<file path="config.mk">
export PLATFORM = ihp-sg13g2
export DESIGN_NAME = stopwatch_ctrl_flat
export DESIGN_NICKNAME = d
export VERILOG_FILES = /design/src/rtl/stopwatch_ctrl_pkg.sv /design/src/rtl/stopwatch_ctrl_if.sv /design/src/rtl/stopwatch_ctrl_bcd_pair_counter.sv /design/src/rtl/stopwatch_ctrl.sv /design/src/flat_wrapper.sv
export SDC_FILE = /design/constraint.sdc
export NUM_CORES = 1
export LEC_CHECK = 0
export ABC_AREA = 1
export BUFFER_PORTS_ARGS = -buffer_cell sg13g2_buf_4
export CAP_MARGIN = 20
export CELL_PAD_IN_SITES_DETAIL_PLACEMENT = 0
export CELL_PAD_IN_SITES_GLOBAL_PLACEMENT = 1
export CORE_ASPECT_RATIO = 2
export CORE_UTILIZATION = 40
export CTS_CLUSTER_DIAMETER = 100
export DETAILED_ROUTE_END_ITERATION = 10
export HOLD_SLACK_MARGIN = 0.1
export MAX_ROUTING_LAYER = Metal4
export PLACE_DENSITY = 0.84
export SLEW_MARGIN = 20
export SYNTH_ARGS = -nofsm -noshare
export SYNTH_HDL_FRONTEND = slang
export SYNTH_SLANG_ARGS = --single-unit
export TNS_END_PERCENT = 5
</file>
<file path="constraint.sdc">
create_clock -name clk -period 1.85 [get_ports clk]
set_input_delay 0.37 -clock clk [delete_from_list [all_inputs] [get_ports clk]]
set_output_delay 0.37 -clock clk [all_outputs]
set_load 0.03 [all_outputs]
</file>
<file path="src/rtl/stopwatch_ctrl_pkg.sv">
// Shared types for the mm:ss stopwatch controller: FSM states, edit field,
// button pulse bundle and the one-hot priority decode applied to it.
package stopwatch_ctrl_pkg;

    typedef enum logic [1:0] {
        ST_IDLE  = 2'd0,
        ST_RUN   = 2'd1,
        ST_PAUSE = 2'd2,
        ST_ADJ   = 2'd3
    } state_t;

    typedef enum logic {
        FIELD_SEC = 1'b0,
        FIELD_MIN = 1'b1
    } field_t;

    localparam int BLANK_TENS_MIN = 3;
    localparam int BLANK_ONES_MIN = 2;
    localparam int BLANK_TENS_SEC = 1;
    localparam int BLANK_ONES_SEC = 0;

    typedef struct packed {
        logic clear;
        logic adjust;
        logic start_stop;
        logic sel;
        logic inc;
    } pulses_t;

    function automatic logic [3:0] field_mask(field_t f);
        logic [3:0] m;
        m = '0;
        if (f == FIELD_MIN) begin
            m[BLANK_TENS_MIN] = 1'b1;
            m[BLANK_ONES_MIN] = 1'b1;
        end else begin
            m[BLANK_TENS_SEC] = 1'b1;
            m[BLANK_ONES_SEC] = 1'b1;
        end
        return m;
    endfunction

    // Keep only the highest-priority pulse; everything below it is dropped.
    function automatic pulses_t prio_decode(pulses_t raw);
        pulses_t d;
        d = '0;
        if (raw.clear)           d.clear      = 1'b1;
        else if (raw.adjust)     d.adjust     = 1'b1;
        else if (raw.start_stop) d.start_stop = 1'b1;
        else if (raw.sel)        d.sel        = 1'b1;
        else if (raw.inc)        d.inc        = 1'b1;
        return d;
    endfunction

endpackage

</file>
<file path="src/rtl/stopwatch_ctrl_if.sv">
// Button pulses in, display digits/blank/status out. The button side is the
// master; the controller is the slave.
interface stopwatch_ctrl_if;
    logic       start_stop;
    logic       clear;
    logic       adjust;
    logic       sel;
    logic       inc;
    logic [3:0] tens_minutes;
    logic [3:0] ones_minutes;
    logic [3:0] tens_seconds;
    logic [3:0] ones_seconds;
    logic [3:0] blank;
    logic       running;
    logic       rollover;

    modport master (
        output start_stop, clear, adjust, sel, inc,
        input  tens_minutes, ones_minutes, tens_seconds, ones_seconds,
        input  blank, running, rollover
    );

    modport slave (
        input  start_stop, clear, adjust, sel, inc,
        output tens_minutes, ones_minutes, tens_seconds, ones_seconds,
        output blank, running, rollover
    );
endinterface

</file>
<file path="src/rtl/stopwatch_ctrl_bcd_pair_counter.sv">
// Two-digit BCD counter 00..LIMIT with synchronous clear (dominant over inc)
// and a combinational wrap flag raised on the inc that returns it to 00.
module stopwatch_ctrl_bcd_pair_counter #(
    parameter int LIMIT = 59
) (
    input  logic       clk,
    input  logic       reset,
    input  logic       inc,
    input  logic       clr,
    output logic [3:0] tens,
    output logic [3:0] ones,
    output logic       wrap
);
    localparam logic [3:0] LIM_TENS = 4'(LIMIT / 10);
    localparam logic [3:0] LIM_ONES = 4'(LIMIT % 10);

    logic at_limit;

    assign at_limit = (tens == LIM_TENS) && (ones == LIM_ONES);
    assign wrap     = inc && !clr && at_limit;

    always_ff @(posedge clk or negedge reset) begin
        if (!reset) begin
            tens <= '0;
            ones <= '0;
        end else if (clr) begin
            tens <= '0;
            ones <= '0;
        end else if (inc) begin
            if (at_limit) begin
                tens <= '0;
                ones <= '0;
            end else if (ones == 4'd9) begin
                ones <= '0;
                tens <= tens + 4'd1;
            end else begin
                ones <= ones + 4'd1;
            end
        end
    end
endmodule

</file>
<file path="src/rtl/stopwatch_ctrl.sv">
// Run/pause/clear/adjust controller for the mm:ss stopwatch: FSM, 1 s prescaler,
// adjust-mode blink timer and the two BCD field counters.
//
//    state | meaning
//    ------+---------------------------------------------------
//    IDLE  | stopped after reset or clear, prescaler at 0
//    RUN   | prescaler counting, time advances every second
//    PAUSE | time and prescaler frozen
//    ADJ   | time frozen, inc/sel edit the blinking field
module stopwatch_ctrl
    import stopwatch_ctrl_pkg::*;
#(
    parameter int CLK_HZ     = 1000,
    parameter int BLINK_HALF = 250,
    parameter int MAX_MIN    = 59
) (
    input logic              clk,
    input logic              reset,
    stopwatch_ctrl_if.slave  bus
);
    localparam int PW = (CLK_HZ > 1) ? $clog2(CLK_HZ) : 1;
    localparam int BW = (BLINK_HALF > 1) ? $clog2(BLINK_HALF) : 1;
    localparam logic [PW-1:0] PRESC_LAST = PW'(CLK_HZ - 1);
    localparam logic [BW-1:0] BLINK_LOAD = BW'(BLINK_HALF - 1);

    state_t        state;
    field_t        field;
    logic [PW-1:0] presc;
    logic [BW-1:0] blink_cnt;
    logic          blink_odd;
    logic [3:0]    blank;
    logic          running;
    logic          rollover;

    pulses_t raw, act;
    logic    in_adj, sec_tick, sec_inc, sec_wrap, min_inc, min_wrap;
    logic [3:0] sec_tens, sec_ones, min_tens, min_ones;

    assign raw      = {bus.clear, bus.adjust, bus.start_stop, bus.sel, bus.inc};
    assign act      = prio_decode(raw);
    assign in_adj   = (state == ST_ADJ);
    assign sec_tick = (state == ST_RUN) && (presc == PRESC_LAST);

    // Field carries only come from real time; ADJ edits never cascade.
    assign sec_inc = sec_tick || (in_adj && act.inc && field == FIELD_SEC);
    assign min_inc = (sec_wrap && !in_adj) || (in_adj && act.inc && field == FIELD_MIN);

    stopwatch_ctrl_bcd_pair_counter #(.LIMIT(59)) u_sec (
        .clk  (clk),
        .reset(reset),
        .inc  (sec_inc),
        .clr  (act.clear),
        .tens (sec_tens),
        .ones (sec_ones),
        .wrap (sec_wrap)
    );

    stopwatch_ctrl_bcd_pair_counter #(.LIMIT(MAX_MIN)) u_min (
        .clk  (clk),
        .reset(reset),
        .inc  (min_inc),
        .clr  (act.clear),
        .tens (min_tens),
        .ones (min_ones),
        .wrap (min_wrap)
    );

    always_ff @(posedge clk or negedge reset) begin
        if (!reset) begin
            state     <= ST_IDLE;
            field     <= FIELD_SEC;
            presc     <= '0;
            blink_cnt <= '0;
            blink_odd <= 1'b0;
            blank     <= '0;
            running   <= 1'b0;
            rollover  <= 1'b0;
        end else begin
            rollover <= min_wrap && !in_adj;
            case (state)
                ST_IDLE, ST_PAUSE: begin
                    if (act.clear) begin
                        state <= ST_IDLE;
                        presc <= '0;
                    end else if (act.adjust) begin
                        state     <= ST_ADJ;
                        field     <= FIELD_SEC;
                        blink_cnt <= BLINK_LOAD;
                        blink_odd <= 1'b0;
                        blank     <= '0;
                    end else if (act.start_stop) begin
                        state   <= ST_RUN;
                        running <= 1'b1;
                    end
                end
                ST_RUN: begin
                    if (act.clear) begin
                        state   <= ST_IDLE;
                        running <= 1'b0;
                        presc   <= '0;
                    end else begin
                        // Pausing freezes the prescaler at its current phase.
                        if (sec_tick)
                            presc <= '0;
                        else if (!act.start_stop)
                            presc <= presc + 1'b1;
                        if (act.start_stop) begin
                            state   <= ST_PAUSE;
                            running <= 1'b0;
                        end
                    end
                end
                ST_ADJ: begin
                    if (act.adjust) begin
                        state <= ST_PAUSE;
                        blank <= '0;
                    end else if (act.sel || act.inc) begin
                        if (act.sel)
                            field <= (field == FIELD_SEC) ? FIELD_MIN : FIELD_SEC;
                        blink_cnt <= BLINK_LOAD;
                        blink_odd <= 1'b0;
                        blank     <= '0;
                    end else if (blink_cnt == '0) begin
                        blink_cnt <= BLINK_LOAD;
                        blink_odd <= !blink_odd;
                        blank     <= blink_odd ? 4'b0000 : field_mask(field);
                    end else begin
                        blink_cnt <= blink_cnt - 1'b1;
                        blank     <= blink_odd ? field_mask(field) : 4'b0000;
                    end
                end
                default: begin
                    state   <= ST_IDLE;
                    running <= 1'b0;
                    blank   <= '0;
                end
            endcase
        end
    end

    assign bus.tens_minutes = min_tens;
    assign bus.ones_minutes = min_ones;
    assign bus.tens_seconds = sec_tens;
    assign bus.ones_seconds = sec_ones;
    assign bus.blank        = blank;
    assign bus.running      = running;
    assign bus.rollover     = rollover;
endmodule

</file>
<file path="src/flat_wrapper.sv">
// flat-port wrapper written by rule: the top's interface ports become plain ports
module stopwatch_ctrl_flat import stopwatch_ctrl_pkg::*;
#(
    parameter int CLK_HZ     = 1000,
    parameter int BLINK_HALF = 250,
    parameter int MAX_MIN    = 59
)
  (clk, reset, bus_start_stop, bus_clear, bus_adjust, bus_sel, bus_inc, bus_tens_minutes, bus_ones_minutes, bus_tens_seconds, bus_ones_seconds, bus_blank, bus_running, bus_rollover);
  stopwatch_ctrl_if bus_i ();
  input logic clk;
  input logic reset;
  input wire logic [$bits(bus_i.start_stop)-1:0] bus_start_stop;
  input wire logic [$bits(bus_i.clear)-1:0] bus_clear;
  input wire logic [$bits(bus_i.adjust)-1:0] bus_adjust;
  input wire logic [$bits(bus_i.sel)-1:0] bus_sel;
  input wire logic [$bits(bus_i.inc)-1:0] bus_inc;
  output wire logic [$bits(bus_i.tens_minutes)-1:0] bus_tens_minutes;
  output wire logic [$bits(bus_i.ones_minutes)-1:0] bus_ones_minutes;
  output wire logic [$bits(bus_i.tens_seconds)-1:0] bus_tens_seconds;
  output wire logic [$bits(bus_i.ones_seconds)-1:0] bus_ones_seconds;
  output wire logic [$bits(bus_i.blank)-1:0] bus_blank;
  output wire logic [$bits(bus_i.running)-1:0] bus_running;
  output wire logic [$bits(bus_i.rollover)-1:0] bus_rollover;
  assign bus_i.start_stop = bus_start_stop;
  assign bus_i.clear = bus_clear;
  assign bus_i.adjust = bus_adjust;
  assign bus_i.sel = bus_sel;
  assign bus_i.inc = bus_inc;
  assign bus_tens_minutes = bus_i.tens_minutes;
  assign bus_ones_minutes = bus_i.ones_minutes;
  assign bus_tens_seconds = bus_i.tens_seconds;
  assign bus_ones_seconds = bus_i.ones_seconds;
  assign bus_blank = bus_i.blank;
  assign bus_running = bus_i.running;
  assign bus_rollover = bus_i.rollover;
  stopwatch_ctrl #(.CLK_HZ(CLK_HZ), .BLINK_HALF(BLINK_HALF), .MAX_MIN(MAX_MIN)) u_core (.clk(clk), .reset(reset), .bus(bus_i));
endmodule
</file>
# --- Yosys cells after proc, flatten, opt, wreduce, memory -nomap -nowiden ---
# Cells that the tools add are included.
classes:
  muxes: 70
  n_addsub: 6
  bitwise: 1
  eq_ne: 21
  reduce_logical: 36
ops:
  columns: ["op", "count"]
  rows:
  - ["$mux W4", 24]
  - ["$mux W10", 4]
  - ["$mux W8", 5]
  - ["$mux W1", 20]
  - ["$pmux W10 S2", 1]
  - ["$mux W2", 9]
  - ["$add A4 B1 Y4 const B", 4]
  - ["$pmux W8 S2", 1]
  - ["$logic_and A1 B1 Y1", 12]
  - ["$add A10 B1 Y10 const B", 1]
  - ["$eq A10 B10 Y1 const B", 1]
  - ["$ne A2 B2 Y1 const B", 5]
  - ["$reduce_and A5 Y1", 2]
  - ["$reduce_and A3 Y1", 3]
  - ["$eq A4 B3 Y1 const B", 2]
  - ["$eq A4 B4 Y1 const B", 2]
  - ["$logic_not A8 Y1", 1]
  - ["$ne A2 B1 Y1 const B", 4]
  - ["$pmux W4 S2", 1]
  - ["$reduce_bool A2 Y1", 4]
  - ["$sub A8 B1 Y8 const B", 1]
  - ["$pmux W1 S2", 3]
  - ["$pmux W2 S3", 1]
  - ["$reduce_and A6 Y1", 1]
  - ["other kinds (15)", 22]
word_totals:
  regBits: 44
  input_bits: 7
  output_inout_bits: 22

# --- Logic depth before layout (Yosys ltp) ---
# Gate-level depths: netlist of the first run.
depth:
  depth_word: 15
  ltp_mapped: 11
  mapped_depth_nobuf: 10

# --- By module ---
# A second synthesis of the first run with hierarchy kept.
hier_totals:
  cells_unflattened: 308
  area_unflattened_um2: 4276.4
by_module_without_submodules:
  columns: ["module", "seq_area_each_um2", "area_each_um2", "cells_per_inst", "instances"]
  rows:
  - ["stopwatch_ctrl", 1273.7, 2605.4, 190, 1]
  - ["stopwatch_ctrl_bcd_pair_counter (u_core.u_sec)", 391.9, 836.4, 58, 1]
  - ["stopwatch_ctrl_bcd_pair_counter (u_core.u_min)", 391.9, 834.6, 60, 1]

# --- Worst setup path after synthesis of the first run ---
# Ideal clock, no wire load.
synth_path:
  path_kind: "input port to flip-flop"
  startpoint: "input bus_inc"
  endpoint: "register u_core.u_min.tens[0]"
  arrival_ps: 1063
  required_ps: 1729
  n_path_buf: 1
  setup_slack_ps: 666
  stages: 10
  setup_ps: 121
  cell_sequence: "inv_1 > nor2_1 > nand4_1 > nand2_2 > nand2_2 > nand3_1 > buf_8 > nand2_2 > nand2_1 > nand2_1"
synth_via:
  elab_chain_len: 14
  elab_cells_between_ends: 15
synth_rtl:
  columns: ["item", "line_no", "source"]
  rows:
  - ["start, declared", "flat_wrapper.sv:16", "input wire logic [$bits(bus_i.inc)-1:0] bus_inc;"]
  - ["$mux W1 *", "stopwatch_ctrl_pkg.sv:51", "else if (raw.inc) d.inc = 1'b1;"]
  - ["$mux W1 *", "stopwatch_ctrl_pkg.sv:50", "else if (raw.sel) d.sel = 1'b1;"]
  - ["$mux W2 *", "stopwatch_ctrl_pkg.sv:49", "else if (raw.start_stop) d.start_stop = 1'b1;"]
  - ["$mux W3 *", "stopwatch_ctrl_pkg.sv:48", "else if (raw.adjust) d.adjust = 1'b1;"]
  - ["$mux W4 *", "stopwatch_ctrl_pkg.sv:47", "if (raw.clear) d.clear = 1'b1;"]
  - ["$logic_and A1 B1 Y1 *", "stopwatch_ctrl.sv:45, stopwatch_ctrl.sv:46", null]
  - ["$logic_and A1 B1 Y1", "stopwatch_ctrl.sv:45", "assign sec_inc = sec_tick || (in_adj && act.inc && field == FIELD_SEC);"]
  - ["$logic_or A1 B1 Y1", "stopwatch_ctrl.sv:45", null]
  - ["$logic_and A1 B1 Y1 (2 in series)", "stopwatch_ctrl_bcd_pair_counter.sv:20", "assign wrap = inc && !clr && at_limit;"]
  - ["$logic_and A1 B1 Y1", "stopwatch_ctrl.sv:46", "assign min_inc = (sec_wrap && !in_adj) || (in_adj && act.inc && field == FIELD_MIN);"]
  - ["$logic_or A1 B1 Y1 *", "stopwatch_ctrl.sv:46", null]
  - ["$reduce_bool A2 Y1 (no line) *", null, null]
  - ["$reduce_and A2 Y1 (no line) *", null, null]
  - ["end signal, assigned", "stopwatch_ctrl_bcd_pair_counter.sv:35", "tens <= tens + 4'd1;"]
  - ["end, declared", "stopwatch_ctrl_bcd_pair_counter.sv:10", "output logic [3:0] tens,"]
# Every way passes the cells marked *; elsewhere a longest branch is shown, timed or not.
# A chain may end at the register's enable or synchronous reset.

# --- Final worst setup path of the first run ---
layout_path:
  startpoint: "register u_core.state[0]"
  endpoint: "register u_core.presc[1]"
layout_via:
  elab_chain_len: 5
  elab_cells_between_ends: 12
layout_rtl:
  columns: ["item", "line_no", "source"]
  rows:
  - ["start, declared", "stopwatch_ctrl.sv:26", "state_t state;"]
  - ["start signal, assigned", "stopwatch_ctrl.sv:70", "state <= ST_IDLE;"]
  - ["start signal, assigned", "stopwatch_ctrl.sv:83", "state <= ST_IDLE;"]
  - ["start signal, assigned", "stopwatch_ctrl.sv:86", "state <= ST_ADJ;"]
  - ["$eq A2 B1 Y1", "stopwatch_ctrl.sv:42, stopwatch_ctrl.sv:80", null]
  - ["$logic_and A1 B1 Y1", "stopwatch_ctrl.sv:42", "assign sec_tick = (state == ST_RUN) && (presc == PRESC_LAST);"]
  - ["$mux W10", "stopwatch_ctrl.sv:103", "if (sec_tick)"]
  - ["$mux W10", "stopwatch_ctrl.sv:97", "if (act.clear) begin"]
  - ["$pmux W10 S2", "stopwatch_ctrl.sv:80", "case (state)"]
  - ["end signal, assigned", "stopwatch_ctrl.sv:106", "presc <= presc + 1'b1;"]
  - ["end, declared", "stopwatch_ctrl.sv:28", "logic [PW-1:0] presc;"]
# Several ways; a longest one is shown, not always the timed one.

==> results of run 1 <==
==> report_power, final <==
part	switching (mW)	internal, mW	total (mW)
clock network	0.249	0.367	0.616
logic	0.301	0.156	0.457
registers	0.0733	1.38	1.45
==> synth_stat cells (3+ instances only) <==
cell type	n
nand2_2	6
nand2b_1	8
xnor2_1	4
nand3b_1	5
nor2_1	30
a22oi_1	8
xor2_1	5
nand2_1	42
inv_1	35
o21ai_1	22
inv_2	3
nand3_1	25
dfrbpq_1	42
a21oi_1	17
nor2_2	7
nor3_1	7
nand4_1	6
==> layer usage <==
metal   up-vias  GRT usage
Metal2      896      0.162
Metal4        0    0.00234
Metal1     1071          -
Metal3       46     0.0715
Metal5        -          -
==> worst max-delay path: stages (launching register included) <==
cell and delay [ns]:
dfrbpq_1 0.25, inv_4 0.05, nor2_2 0.06, inv_1 0.06, nor2_2 0.15, nand2_2 0.14, o21ai_1 0.32, nor2_1 0.11
nor2_1 0.07, nor2_1 0.04
==> sequential cells by signal, indices dropped and copies added, names as in the netlist <==
| signal | cells |
|---|---|
| u_core.u_min.ones | 4 |
| u_core.blink_odd | 1 |
| u_core.u_sec.ones | 4 |
| u_core.bus.running | 1 |
| u_core.blink_cnt | 8 |
| u_core.field | 1 |
| u_core.u_min.tens | 4 |
| u_core.presc | 10 |
| u_core.state | 2 |
| u_core.bus.rollover | 1 |
| u_core.bus.blank | 2 |
| u_core.u_sec.tens | 4 |
==> path summary, 6_finish.rpt <==
path                                    startpoint                   end  slack (ns)  depth (start not counted)
worst max-delay path               u_core.state[0]       u_core.presc[1]        0.48                          9
worst min-delay path            u_core.bus.running    u_core.bus.running        0.31                          2
worst max register to register     u_core.state[0]       u_core.presc[1]        0.48                          9
worst min register to register  u_core.bus.running    u_core.bus.running        0.31                          2
max in group asynchronous                    reset    u_core.bus.running        0.98                          3
min in group asynchronous                    reset  u_core.u_sec.ones[2]        0.41                          1
==> kinds of logic (layout without fill, tap and decap cells) <==
family | after synthesis | count (layout) | synth area share
AND/OR/NAND/NOR | 142 | 142 | 0.293
AO/OA/AOI/OAI | 50 | 50 | 0.115
flip-flops | 42 | 42 | 0.489
buffers and inverters | 45 | 91 | 0.0720
XOR/XNOR | 9 | 9 | 0.0310
==> area by class of cell <==
class / count / area [sq um]
Sequential cell: 42 / 2060
Clock buffer: 9 / 212
Timing Repair Buffer: 37 / 474
Multi-Input combinational cell: 201 / 1850
Fill cell: 647 / 5490
Clock inverter: 6 / 32.7
Inverter: 39 / 223
==> stage by stage <==
stage | utilization | cell area [sq um] | hold WS, ns | cells | power, mW
after floorplan | - | 4210 | 0.271 | 288 | 1.78
after global placement | 0.445 | 4600 | 0.287 | 319 | 1.92
after detailed placement | 0.445 | 4600 | 0.295 | 319 | 1.92
after CTS | 0.469 | 4850 | 0.307 | 334 | 2.54
after global routing | 0.469 | 4850 | 0.323 | 334 | 2.65
final | 0.469 | 4850 | 0.308 | 334 | 2.52
==> summary.md, run 1 <==
| Metric | Value |
|---|---|
| Fin. max-slew vios | 0 |
| Metal4 routed WL | 258 um |
| Synth Register Bits | 42 |
| Vias/cell | 6.03 |
| Dpl hpwl | 5780 um |
| Tap Count | 0 |
| Maximum number of pins on one net before global-route repair | 9 |
| Initial Utilization | 0.407 |
| Die width | 108 um |
| Pleak | 363 nW |
| CP Max Fanout | 6 |
| Number of detailed-route iterations in the first pass | 4 |
| Area Overhead vs Synth | 15.2% |
| Die height | 180 um |
| First-pass GRT wire length | 12100 um |
| Initial antenna violation count | 0 |
| Max transition margin | 0.866 |
| Synth Warn # | 1 |
| Peak VDD IR | 0.00804 V |
| Drt wl/cell | 22.1 um |
| Fin crit share | 0.741 |
| Drt total wl | 7380 um |
| CTS root buffer | buf_8 |
| Clock Skews | 0.00471 ns |
| Final TNS setup | 0 ns |
| Synth Flop Type | dfrbpq_1 |
| Worst slack at placement | 0.433 ns |
| Hold_buf cts | 0 |
| # rows | 38 |
| CTS Buffer Depth | 2 |
| Commonest non-fill, non-tap cells in the layout | nand2_1 (42), dfrbpq_1 (42), inv_1 (41) |
| GP Congestion | 0.581 |
| Global route overflow | 0 |
| Critical Path RT | 1.91 ns |
| Worst min-delay path class | reg -> reg |
| Post-synth cell types | 28 |
| Max-fanout violation count | 0 |
| Final setup violation count | 0 |
| Post-CTS Setup Bufs | 0 |
| Area share of the largest cell type after synthesis | 0.489 |
| Cell taking the most area after synthesis | dfrbpq_1 |
| Worst-Margin Slew | 0.337 ns |
| Mapped Area | 0.00421 sq mm |
| Clock-pin slew on the worst setup and hold paths | 0.03 ns |
| # Max-Cap Violations | 0 |
| Post-CTS sizing | 0 |
| Post-Syn Instances | 288 |
| Ports | 29 |
| Syn Area/Cell | 14.6 sq um |
| Via Count | 2013 |
| WP data arrival | 1.43 ns |
| Tot GR Track Use | 0.0782 |
| Startpoint Class | register |
| Share of layout cells above drive strength 1 | 0.183 |
| Final WS setup | 0.480 ns |
| Final Hold Vio Count | 0 |
| Metal2 WL | 4500 um |
| DRC violations left | 0 |
| Crit. End Element | register |
| Area contributors post-synth | dfrbpq_1 (49%), nand2_1 (7.2%), nand3_1 (5.4%) |
| Power per cell area | 521 mW/mm^2 |
| Port bufs | 28 |
| Nets@finish | 337 |
| Worst skew pair latency | 0.17 ns |
| Number of global-route vias before repair | 1987 |
| Crit Path Class | reg -> reg |
| Fmax achieved | 730 MHz |
| Syn_nets | 295 |
| Sequential element share of the synthesized area | 0.489 |
| DIE AREA | 0.0194 sq mm |
| Status | complete, no violations |
| DR top layer | Metal4 |
| Fin crit period | 1.37 ns |
| Core footprint | 0.0103 sq mm |
| CTS tree | built |
| # diodes | 0 |
| Unrepaired setup endpoints after global routing | no |
| CTS sink cnt | 42 |
| Number of buffers created by CTS | 9 |
| Post-route ant nets | 0 |
| Metal3 Wirelength | 2620 um |
| H-tree levels | 3 |
| Initial DRC count | 94 |
No activity file was read; power rests on OpenSTA's default activity.
==> inputs of run 2 (changes only) <==
--- a/config.mk
+++ b/config.mk
@@ -5,7 +5,7 @@
 export SDC_FILE = /design/constraint.sdc
 export NUM_CORES = 1
 export LEC_CHECK = 0
-export ABC_AREA = 1
+export ABC_AREA = 0
 export BUFFER_PORTS_ARGS = -buffer_cell sg13g2_buf_4
 export CAP_MARGIN = 20
 export CELL_PAD_IN_SITES_DETAIL_PLACEMENT = 0
==> constraint.sdc (replaced) <==
create_clock -name clk -period 1.3 [get_ports clk]
set_input_delay 0.26 -clock clk [delete_from_list [all_inputs] [get_ports clk]]
set_output_delay 0.26 -clock clk [all_outputs]
set_load 0.03 [all_outputs]
==> summary.md, run 2 <==
| Metric | Value |
|---|---|
| Status | complete, no violations |
| Pleak | 346 nW (-4.6%) |
| Most common cell on crit path | o21ai_1 |
| Worst slack at placement | -0.0338 ns (-0.467 ns) |
| Multi-input gate area | 0.00207 sq mm (+12%) |
| Dpl hpwl | 6620 um (+14%) |
| Nets@finish | 372 (+10%) |
| Max transition margin | 0.893 (+0.0273) |
| Design area | 0.00531 sq mm (+9.6%) |
| Number of buffers created by CTS | 9 (unchanged) |
| CTS root buffer | buf_8 |
| CTS sink cnt | 42 (unchanged) |
| Global route overflow | 0 (unchanged) |
| Final WS setup | 0.00998 ns (-0.470 ns) |
| Area Overhead vs Synth | 23.3% |
| Post-Layout Cell Count | 369 (+10%) |
| Fin crit period | 1.29 ns (-0.0803 ns) |
| R2r setup slk | 0.01 ns (-0.47 ns) |
| CP cell instances | nand4_1 -> nor4_2 -> buf_2 -> o21ai_1 -> a21o_1 -> buf_4 -> o21ai_1 -> o21ai_1 |
| Die height | 182 um (+0.95%) |
| Final Hold Vio Count | 0 (unchanged) |
| Number of detailed-route iterations in the first pass | 4 (unchanged) |
| Reg area | 0.00206 sq mm (+0.35%) |
| Post-route ant nets | 0 (unchanged) |
| Port bufs | 28 (unchanged) |
| Initial DRC count | 178 (+89%) |
| Sw Pwr | 660 uW (+6.0%) |
| # diodes | 0 (unchanged) |
| Power per cell area | 615 mW/mm^2 (+18%) |
| Clk pwr share | 0.265 (+0.021) |
| Crit. End Element | register |
| Mapped Area | 0.00431 sq mm (+2.4%) |
| Ports | 29 (unchanged) |
| Cell taking the most area after synthesis | dfrbpq_1 |
| Final setup violation count | 0 (unchanged) |
| # Max-Cap Violations | 0 (unchanged) |
| Hold_buf cts | 0 (unchanged) |
| Via Count | 2200 (+9.3%) |
| Initial antenna violation count | 0 (unchanged) |
| Post-DP Area | 0.00501 sq mm (+8.9%) |
| Startpoint Class | register |
| Fin. max-slew vios | 0 (unchanged) |
| DRC violations left | 0 (unchanged) |
| Seq pwr share | 0.612 (+0.037) |
| Crit Path Class | reg -> reg |
| Worst skew pair latency | 0.17 ns (about the same) |
| Comb power frac | 0.123 (-0.058) |
| Unrepaired setup endpoints after global routing | yes |
| Tot GR Track Use | 0.0877 (+0.00951) |
| Number of global-route vias before repair | 2075 (+4.4%) |
| Drt wl/cell | 22.8 um (+3.4%) |
| Sequential element share of the synthesized area | 0.477 (-0.0113) |
| Sw frac | 0.202 (-0.0448) |
| Vias/cell | 5.96 (-1.1%) |
| Peak VDD IR | 0.00451 V (-44%) |
| CP Capture Point | u_core.presc[6] |
| Die width | 108 um (+0.80%) |
| Synth Flop Type | dfrbpq_1 |
| Commonest non-fill, non-tap cells in the layout | buf_1 (52), o21ai_1 (50), dfrbpq_1 (38) |
| Core footprint | 0.0105 sq mm (+1.3%) |
| WP data arrival | 1.34 ns (-0.09 ns) |
| CP startpoint | u_core.presc[8] |
| Synth Warn # | 1 (unchanged) |
| Fmax achieved | 775 MHz (+6.2%) |
| Area contributors post-synth | dfrbpq_1 (48%), o21ai_1 (11%), nor2_1 (4.4%) |
| Fill count | 641 (-0.93%) |
| Crit-path slowest cell | nand4_1 |
| Largest Register | u_core.presc |
| DP Cell Count | 348 (+9.1%) |
| First-pass GRT wire length | 13500 um (+12%) |
| GP Congestion | 0.577 (-0.64%) |
| Total power after layout | 3.27 mW (+29%) |
| CP Max Fanout | 5 (-1) |
| Max reg flops | 10 (unchanged) |
| Reg2reg end | u_core.presc[6] |
| Worst r2r src | u_core.presc[8] |
| Initial Utilization | 0.411 (+0.00417) |
| Tap Count | 0 (unchanged) |
| # rows | 38 (unchanged) |
| Area share of the largest cell type after synthesis | 0.477 (-0.0113) |
| Most numerous cell in the Yosys netlist | o21ai_1 |
| Worst R2R Path Depth | 8 (-1) |
| Commonest cells post-synth | o21ai_1 (50), dfrbpq_1 (42), nor2_1 (26) |
| Drt total wl | 8430 um (+14%) |
| Maximum number of pins on one net before global-route repair | 9 (unchanged) |
| Critical Path RT | 1.35 ns (-0.56 ns) |
| Cell internal pwr | 2.61 mW (+37%) |
| Most common cell after layout, fill and taps aside | buf_1 |
| Clock-pin slew on the worst setup and hold paths | 0.03 ns (about the same) |
| CTS tree | built |
| Worst Hold Slack | 0.291 ns (-0.0169 ns) |
| Worst min-delay path class | in -> async |
| Top flop regs | u_core.presc (10), u_core.blink_cnt (8) |
| H-tree levels | 3 (unchanged) |
| Share of layout cells above drive strength 1 | 0.163 (-0.0200) |
| Syn_nets | 283 (-4.1%) |
| Clock Skews | 0.00265 ns (-0.00206 ns) |
| Syn Area/Cell | 15.6 sq um (+6.8%) |
| Synth Register Bits | 42 (unchanged) |
| Post-synth cell types | 36 (+29%) |
| Post-Syn Instances | 276 (-4.2%) |
| CTS Buffer Depth | 2 (unchanged) |
| Fin crit share | 0.992 (+0.252) |
| CP peak stage delay | 0.20 ns (-0.12 ns) |
| Worst-Margin Slew | 0.268 ns (-0.0685 ns) |
| DIE AREA | 0.0197 sq mm (+1.8%) |
| Max-fanout violation count | 0 (unchanged) |
==> run 2: cell count changes in the layout (fill, tap and decap cells not counted), sizes merged, moves of 5 or more <==
| cell | change |
|---|---|
| inv | -25 |
| and2 | +6 |
| nor2 | -11 |
| and3 | +6 |
| nand3 | -14 |
| nor4 | +5 |
| o21ai | +28 |
| nand2 | -28 |
| nor2b | +11 |
| buf | +50 |
| a22oi | -6 |
| a21o | +7 |
==> run 2: kinds of logic after synthesis <==
group                  count (synthesis)  share of synthesized area
AO/OA/AOI/OAI                         76                      0.167
AND/OR/NAND/NOR                      125                      0.275
multiplexers                           4                     0.0173
XOR/XNOR                               6                     0.0202
buffers and inverters                 23                     0.0429
flip-flops                            42                      0.477
==> run 2: per-stage QoR <==
step,utilization,TNS (ns)
2_1_floorplan,-,0
3_3_place_gp,0.478,-0.0328
3_5_place_dp,0.478,-0.150
4_1_cts,0.502,0
5_1_grt,0.507,-0.551
6_report,0.507,0
==> run 2: what timing repair did <==
item	in CTS	in global routing
setup endpoints to repair	0	20
setup buffers	0	6
gates resized for setup	0	6
==> run 2: per-layer routing <==
layer	vias to the layer above	GRT usage	wire length, um
Metal5	-	-	0
Metal4	0	0	192
Metal3	36	0.0661	2600
Metal2	981	0.205	5640
Metal1	1183	-	-
==> run 2: final cells by class <==
type                            count  share of cell area
Clock inverter                      6             0.00615
Timing Repair Buffer               87               0.161
Inverter                           14              0.0143
Multi-Input combinational cell    211               0.390
Sequential cell                    42               0.389
Clock buffer                        9              0.0399
==> run 2: worst max-delay path, delay by kind of cell, from the launching register on <==
| kind | cells | cell delay, ns |
|---|---|---|
| simple gates | 2 | 0.39 |
| compound gates | 4 | 0.35 |
| buf+inv | 2 | 0.23 |
| flops | 1 | 0.19 |
==> run 2: power groups by stage <==
stage / logic (mW) / clock network (mW) / registers, mW
after floorplan: 0.241 / 0 / 2.01
after global placement: 0.376 / 0 / 2.01
after detailed placement: 0.387 / 0 / 2.01
after CTS: 0.389 / 0.879 / 2.00
after global routing: 0.445 / 0.933 / 2.01
final: 0.403 / 0.865 / 2.00
==> run 2: worst min-delay path by stage <==
stage                        start                  end  slack, ns  cells past startpoint
2_1_floorplan  u_core.blink_cnt[5]  u_core.blink_cnt[5]       0.27                      1
3_3_place_gp   u_core.blink_cnt[7]  u_core.blink_cnt[7]       0.29                      1
3_5_place_dp   u_core.blink_cnt[7]  u_core.blink_cnt[7]       0.29                      1
4_1_cts                      reset      u_core.state[0]       0.29                      1
5_1_grt                      reset      u_core.state[0]       0.28                      1
6_report                     reset      u_core.state[0]       0.29                      1
==> inputs of run 3 (changes only) <==
--- a/config.mk
+++ b/config.mk
@@ -16,9 +16,10 @@
 export DETAILED_ROUTE_END_ITERATION = 10
 export HOLD_SLACK_MARGIN = 0.1
 export MAX_ROUTING_LAYER = Metal4
-export PLACE_DENSITY = 0.84
+export PLACE_DENSITY = 0.83
 export SLEW_MARGIN = 20
 export SYNTH_ARGS = -nofsm -noshare
 export SYNTH_HDL_FRONTEND = slang
+export SYNTH_HIERARCHICAL = 1
 export SYNTH_SLANG_ARGS = --single-unit
 export TNS_END_PERCENT = 5
==> constraint.sdc (replaced) <==
create_clock -name clk -period 1.3 [get_ports clk]
set_input_delay 0.13 -clock clk [delete_from_list [all_inputs] [get_ports clk]]
set_output_delay 0.13 -clock clk [all_outputs]
set_load 0.03 [all_outputs]
==> summary.md, run 3 <==
| Metric | Value |
|---|---|
| Post-DP Area | 0.00502 sq mm (about the same) |
| CTS sink cnt | 42 (unchanged) |
| Commonest non-fill, non-tap cells in the layout | buf_1 (85), dfrbpq_1 (40), buf_4 (29) |
| Number of global-route vias before repair | 2147 (+3.5%) |
| Via Count | 2236 (+1.6%) |
| Area Overhead vs Synth | 30.3% |
| Drt wl/cell | 21.4 um (-6.3%) |
| Post-Syn Instances | 256 (-7.2%) |
| Status | complete, but fails checks |
| Global route overflow | 0 (unchanged) |
| Crit Path Class | reg -> reg |
| Nets@finish | 383 (+3.0%) |
| Synth Flop Type | dfrbpq_1 |
| # rows | 37 (-2.6%) |
| Drt total wl | 8150 um (-3.3%) |
| Maximum number of pins on one net before global-route repair | 9 (unchanged) |
| Crit-path slowest cell | or4_1 |
| Hold Path Depth | 4 |
| # Max-Cap Violations | 0 (unchanged) |
| Critical Path RT | 1.35 ns (about the same) |
| GP Congestion | 0.564 (-2.3%) |
| Initial DRC count | 190 (+6.7%) |
| Worst-Margin Slew | 0.230 ns (-0.0379 ns) |
| Max transition margin | 0.908 (+0.0151) |
| CP Max Fanout | 6 (+1) |
| WP data arrival | 1.92 ns (+0.58 ns) |
| Clock-pin slew on the worst setup and hold paths | 0.03 ns (about the same) |
| Worst Hold Slack | 0.239 ns (-0.0524 ns) |
| Failing checks | setup timing |
| Fin. max-slew vios | 0 (unchanged) |
| Clock Skews | 0.00446 ns (+0.00181 ns) |
| DRC violations left | 0 (unchanged) |
| Die width | 107 um (-1.1%) |
| Area contributors post-synth | dfrbpq_1 (49%), o21ai_1 (6.1%), a21oi_1 (4.8%) |
| Area share of the largest cell type after synthesis | 0.493 (+0.0156) |
| Synth Warn # | 6 (+5) |
| R2r setup slk | -0.56 ns (-0.57 ns) |
| Max reg flops | 10 (unchanged) |
| Tap Count | 0 (unchanged) |
| Mapped Area | 0.00417 sq mm (-3.2%) |
| Cell taking the most area after synthesis | dfrbpq_1 |
| Final core utilization | 0.544 (+0.0365) |
| Hold Path Origin | bus_sel |
| Dpl hpwl | 6260 um (-5.5%) |
| Final setup violation count | 19 (+19) |
| Syn Area/Cell | 16.3 sq um (+4.4%) |
| Final Hold Vio Count | 0 (unchanged) |
| Fill count | 594 (-7.3%) |
| H-tree levels | 3 (unchanged) |
| CTS Buffer Depth | 2 (unchanged) |
| Startpoint Class | register |
| Tot GR Track Use | 0.0886 (+0.000848) |
| Fin crit period | 1.86 ns (+0.574 ns) |
| WHS Endpoint | u_core/field |
| Power per cell area | 645 mW/mm^2 (+4.9%) |
| CTS root buffer | buf_8 |
| Total power after layout | 3.51 mW (+7.3%) |
| DIE AREA | 0.0192 sq mm (-2.3%) |
| Unrepaired setup endpoints after global routing | yes |
| Share of layout cells above drive strength 1 | 0.171 (+0.00800) |
| Worst skew pair latency | 0.17 ns (about the same) |
| Hold_buf cts | 0 (unchanged) |
| Post-synth cell types | 34 (-5.6%) |
| Worst R2R Path Depth | 15 (+7) |
| Number of buffers created by CTS | 9 (unchanged) |
| Initial Utilization | 0.417 (+0.00601) |
| Design area | 0.00544 sq mm (+2.3%) |
| Die height | 179 um (-1.3%) |
| Ports | 29 (unchanged) |
| Worst min-delay path class | in -> reg |
| Max-fanout violation count | 0 (unchanged) |
| CTS tree | built |
| Reg2reg end | u_core/u_min/tens[0] |
| Post-Layout Cell Count | 381 (+3.3%) |
| Worst r2r src | u_core/presc[1] |
| Initial antenna violation count | 0 (unchanged) |
| Syn_nets | 263 (-7.1%) |
| Top flop regs | u_core/presc (10), u_core/blink_cnt (8) |
| Peak VDD IR | 0.00738 V (+64%) |
| Most numerous cell in the Yosys netlist | dfrbpq_1 |
| Final WS setup | -0.564 ns (-0.574 ns) |
| Synth Register Bits | 42 (unchanged) |
| CP peak stage delay | 0.19 ns (about the same) |
| First-pass GRT wire length | 13500 um (-0.43%) |
| Post-route ant nets | 0 (unchanged) |
| Pleak | 307 nW (-11%) |
| Port bufs | 28 (unchanged) |
| Sequential element share of the synthesized area | 0.493 (+0.0156) |
| Number of detailed-route iterations in the first pass | 4 (unchanged) |
| Fmax achieved | 537 MHz (-31%) |
| Commonest cells post-synth | dfrbpq_1 (42), o21ai_1 (28), nor2_1 (26) |
| CP cell instances | and3_1 -> nand4_1 -> o21ai_1 -> and2_2 -> nand2_2 -> or4_1 -> nor4_2 -> inv_1 -> o21ai_1 -> buf_2 -> nand2_2 -> buf_1 -> nor3_2 -> xnor2_1 -> nor2_1 |
| Fin crit share | 1.43 (+0.441) |
| Core footprint | 0.0100 sq mm (-4.6%) |
| Most common cell after layout, fill and taps aside | buf_1 |
| DP Cell Count | 348 (unchanged) |
| # diodes | 0 (unchanged) |
| Crit. End Element | register |
| Largest Register | u_core/presc |
| Vias/cell | 5.87 (-1.6%) |
-- run 3: what timing repair did --
| action | in CTS | in global routing |
|---|---|---|
| setup endpoints to repair | 13 | 22 |
| setup buffers | 15 | 3 |
| pin swaps | 5 | 8 |
| cloned | 0 | 0 |
| resized for setup | 4 | 6 |
-- run 3: cells by family (layout without fill, tap and decap cells) --
logic type / Yosys count / after routing / synth area share
flip-flops: 42 / 42 / 0.493
AO/OA/AOI/OAI: 60 / 60 / 0.137
multiplexers: 2 / 2 / 0.00870
XOR/XNOR: 15 / 15 / 0.0522
buffers and inverters: 22 / 147 / 0.0461
AND/OR/NAND/NOR: 115 / 115 / 0.263
-- run 3: worst max-delay path: cells and delay by family (launching register included) --
family	cells	cell delay, ns
AO/OA/AOI/OAI	2	0.22
XOR/XNOR	1	0.10
buffers and inverters	3	0.27
flip-flops	1	0.18
AND/OR/NAND/NOR	9	0.98
-- run 3: area by class of cell --
type	count	area [sq um]	area share
clock inverters	6	32.7	0.00601
clock buffers	10	220	0.0404
inverters	13	70.8	0.0130
repair buffers	118	1080	0.198
flip-flops and latches	42	2060	0.379
multi-input cells	192	1980	0.364
-- run 3: stage by stage --
| stage | setup WS [ns] | TNS [ns] |
|---|---|---|
| final | -0.564 | -8.09 |
| after global routing | -0.707 | -10.94 |
| after CTS | -0.569 | -7.99 |
| after detailed placement | -0.583 | -4.95 |
| after global placement | -0.478 | -4.06 |
| after floorplan | -0.583 | -4.41 |
-- run 3: worst max-delay path by stage --
stage | start | end | slack [ns]
after floorplan | u_core/presc[5] | u_core/bus.rollover | -0.58
after global placement | u_core/presc[3] | u_core/u_min/tens[3] | -0.48
after detailed placement | u_core/presc[2] | u_core/u_min/tens[3] | -0.58
after CTS | u_core/presc[8] | u_core/u_min/tens[2] | -0.57
after global routing | u_core/presc[5] | u_core/u_min/tens[0] | -0.71
final | u_core/presc[1] | u_core/u_min/tens[0] | -0.56
-- run 3: per-layer routing --
metal | global-route usage | part of all wire | up-vias | wire (um)
Metal5 | - | 0 | - | 0
Metal3 | 0.0767 | 0.34 | 51 | 2770
Metal1 | - | - | 1180 | -
Metal4 | 0 | 0.058 | 0 | 474
Metal2 | 0.192 | 0.60 | 1005 | 4910
-- run 3: power breakdown --
part / switching (mW) / internal (mW) / total [mW]
logic: 0.395 / 0.261 / 0.655
clock network: 0.347 / 0.531 / 0.879
registers: 0.0592 / 1.91 / 1.97
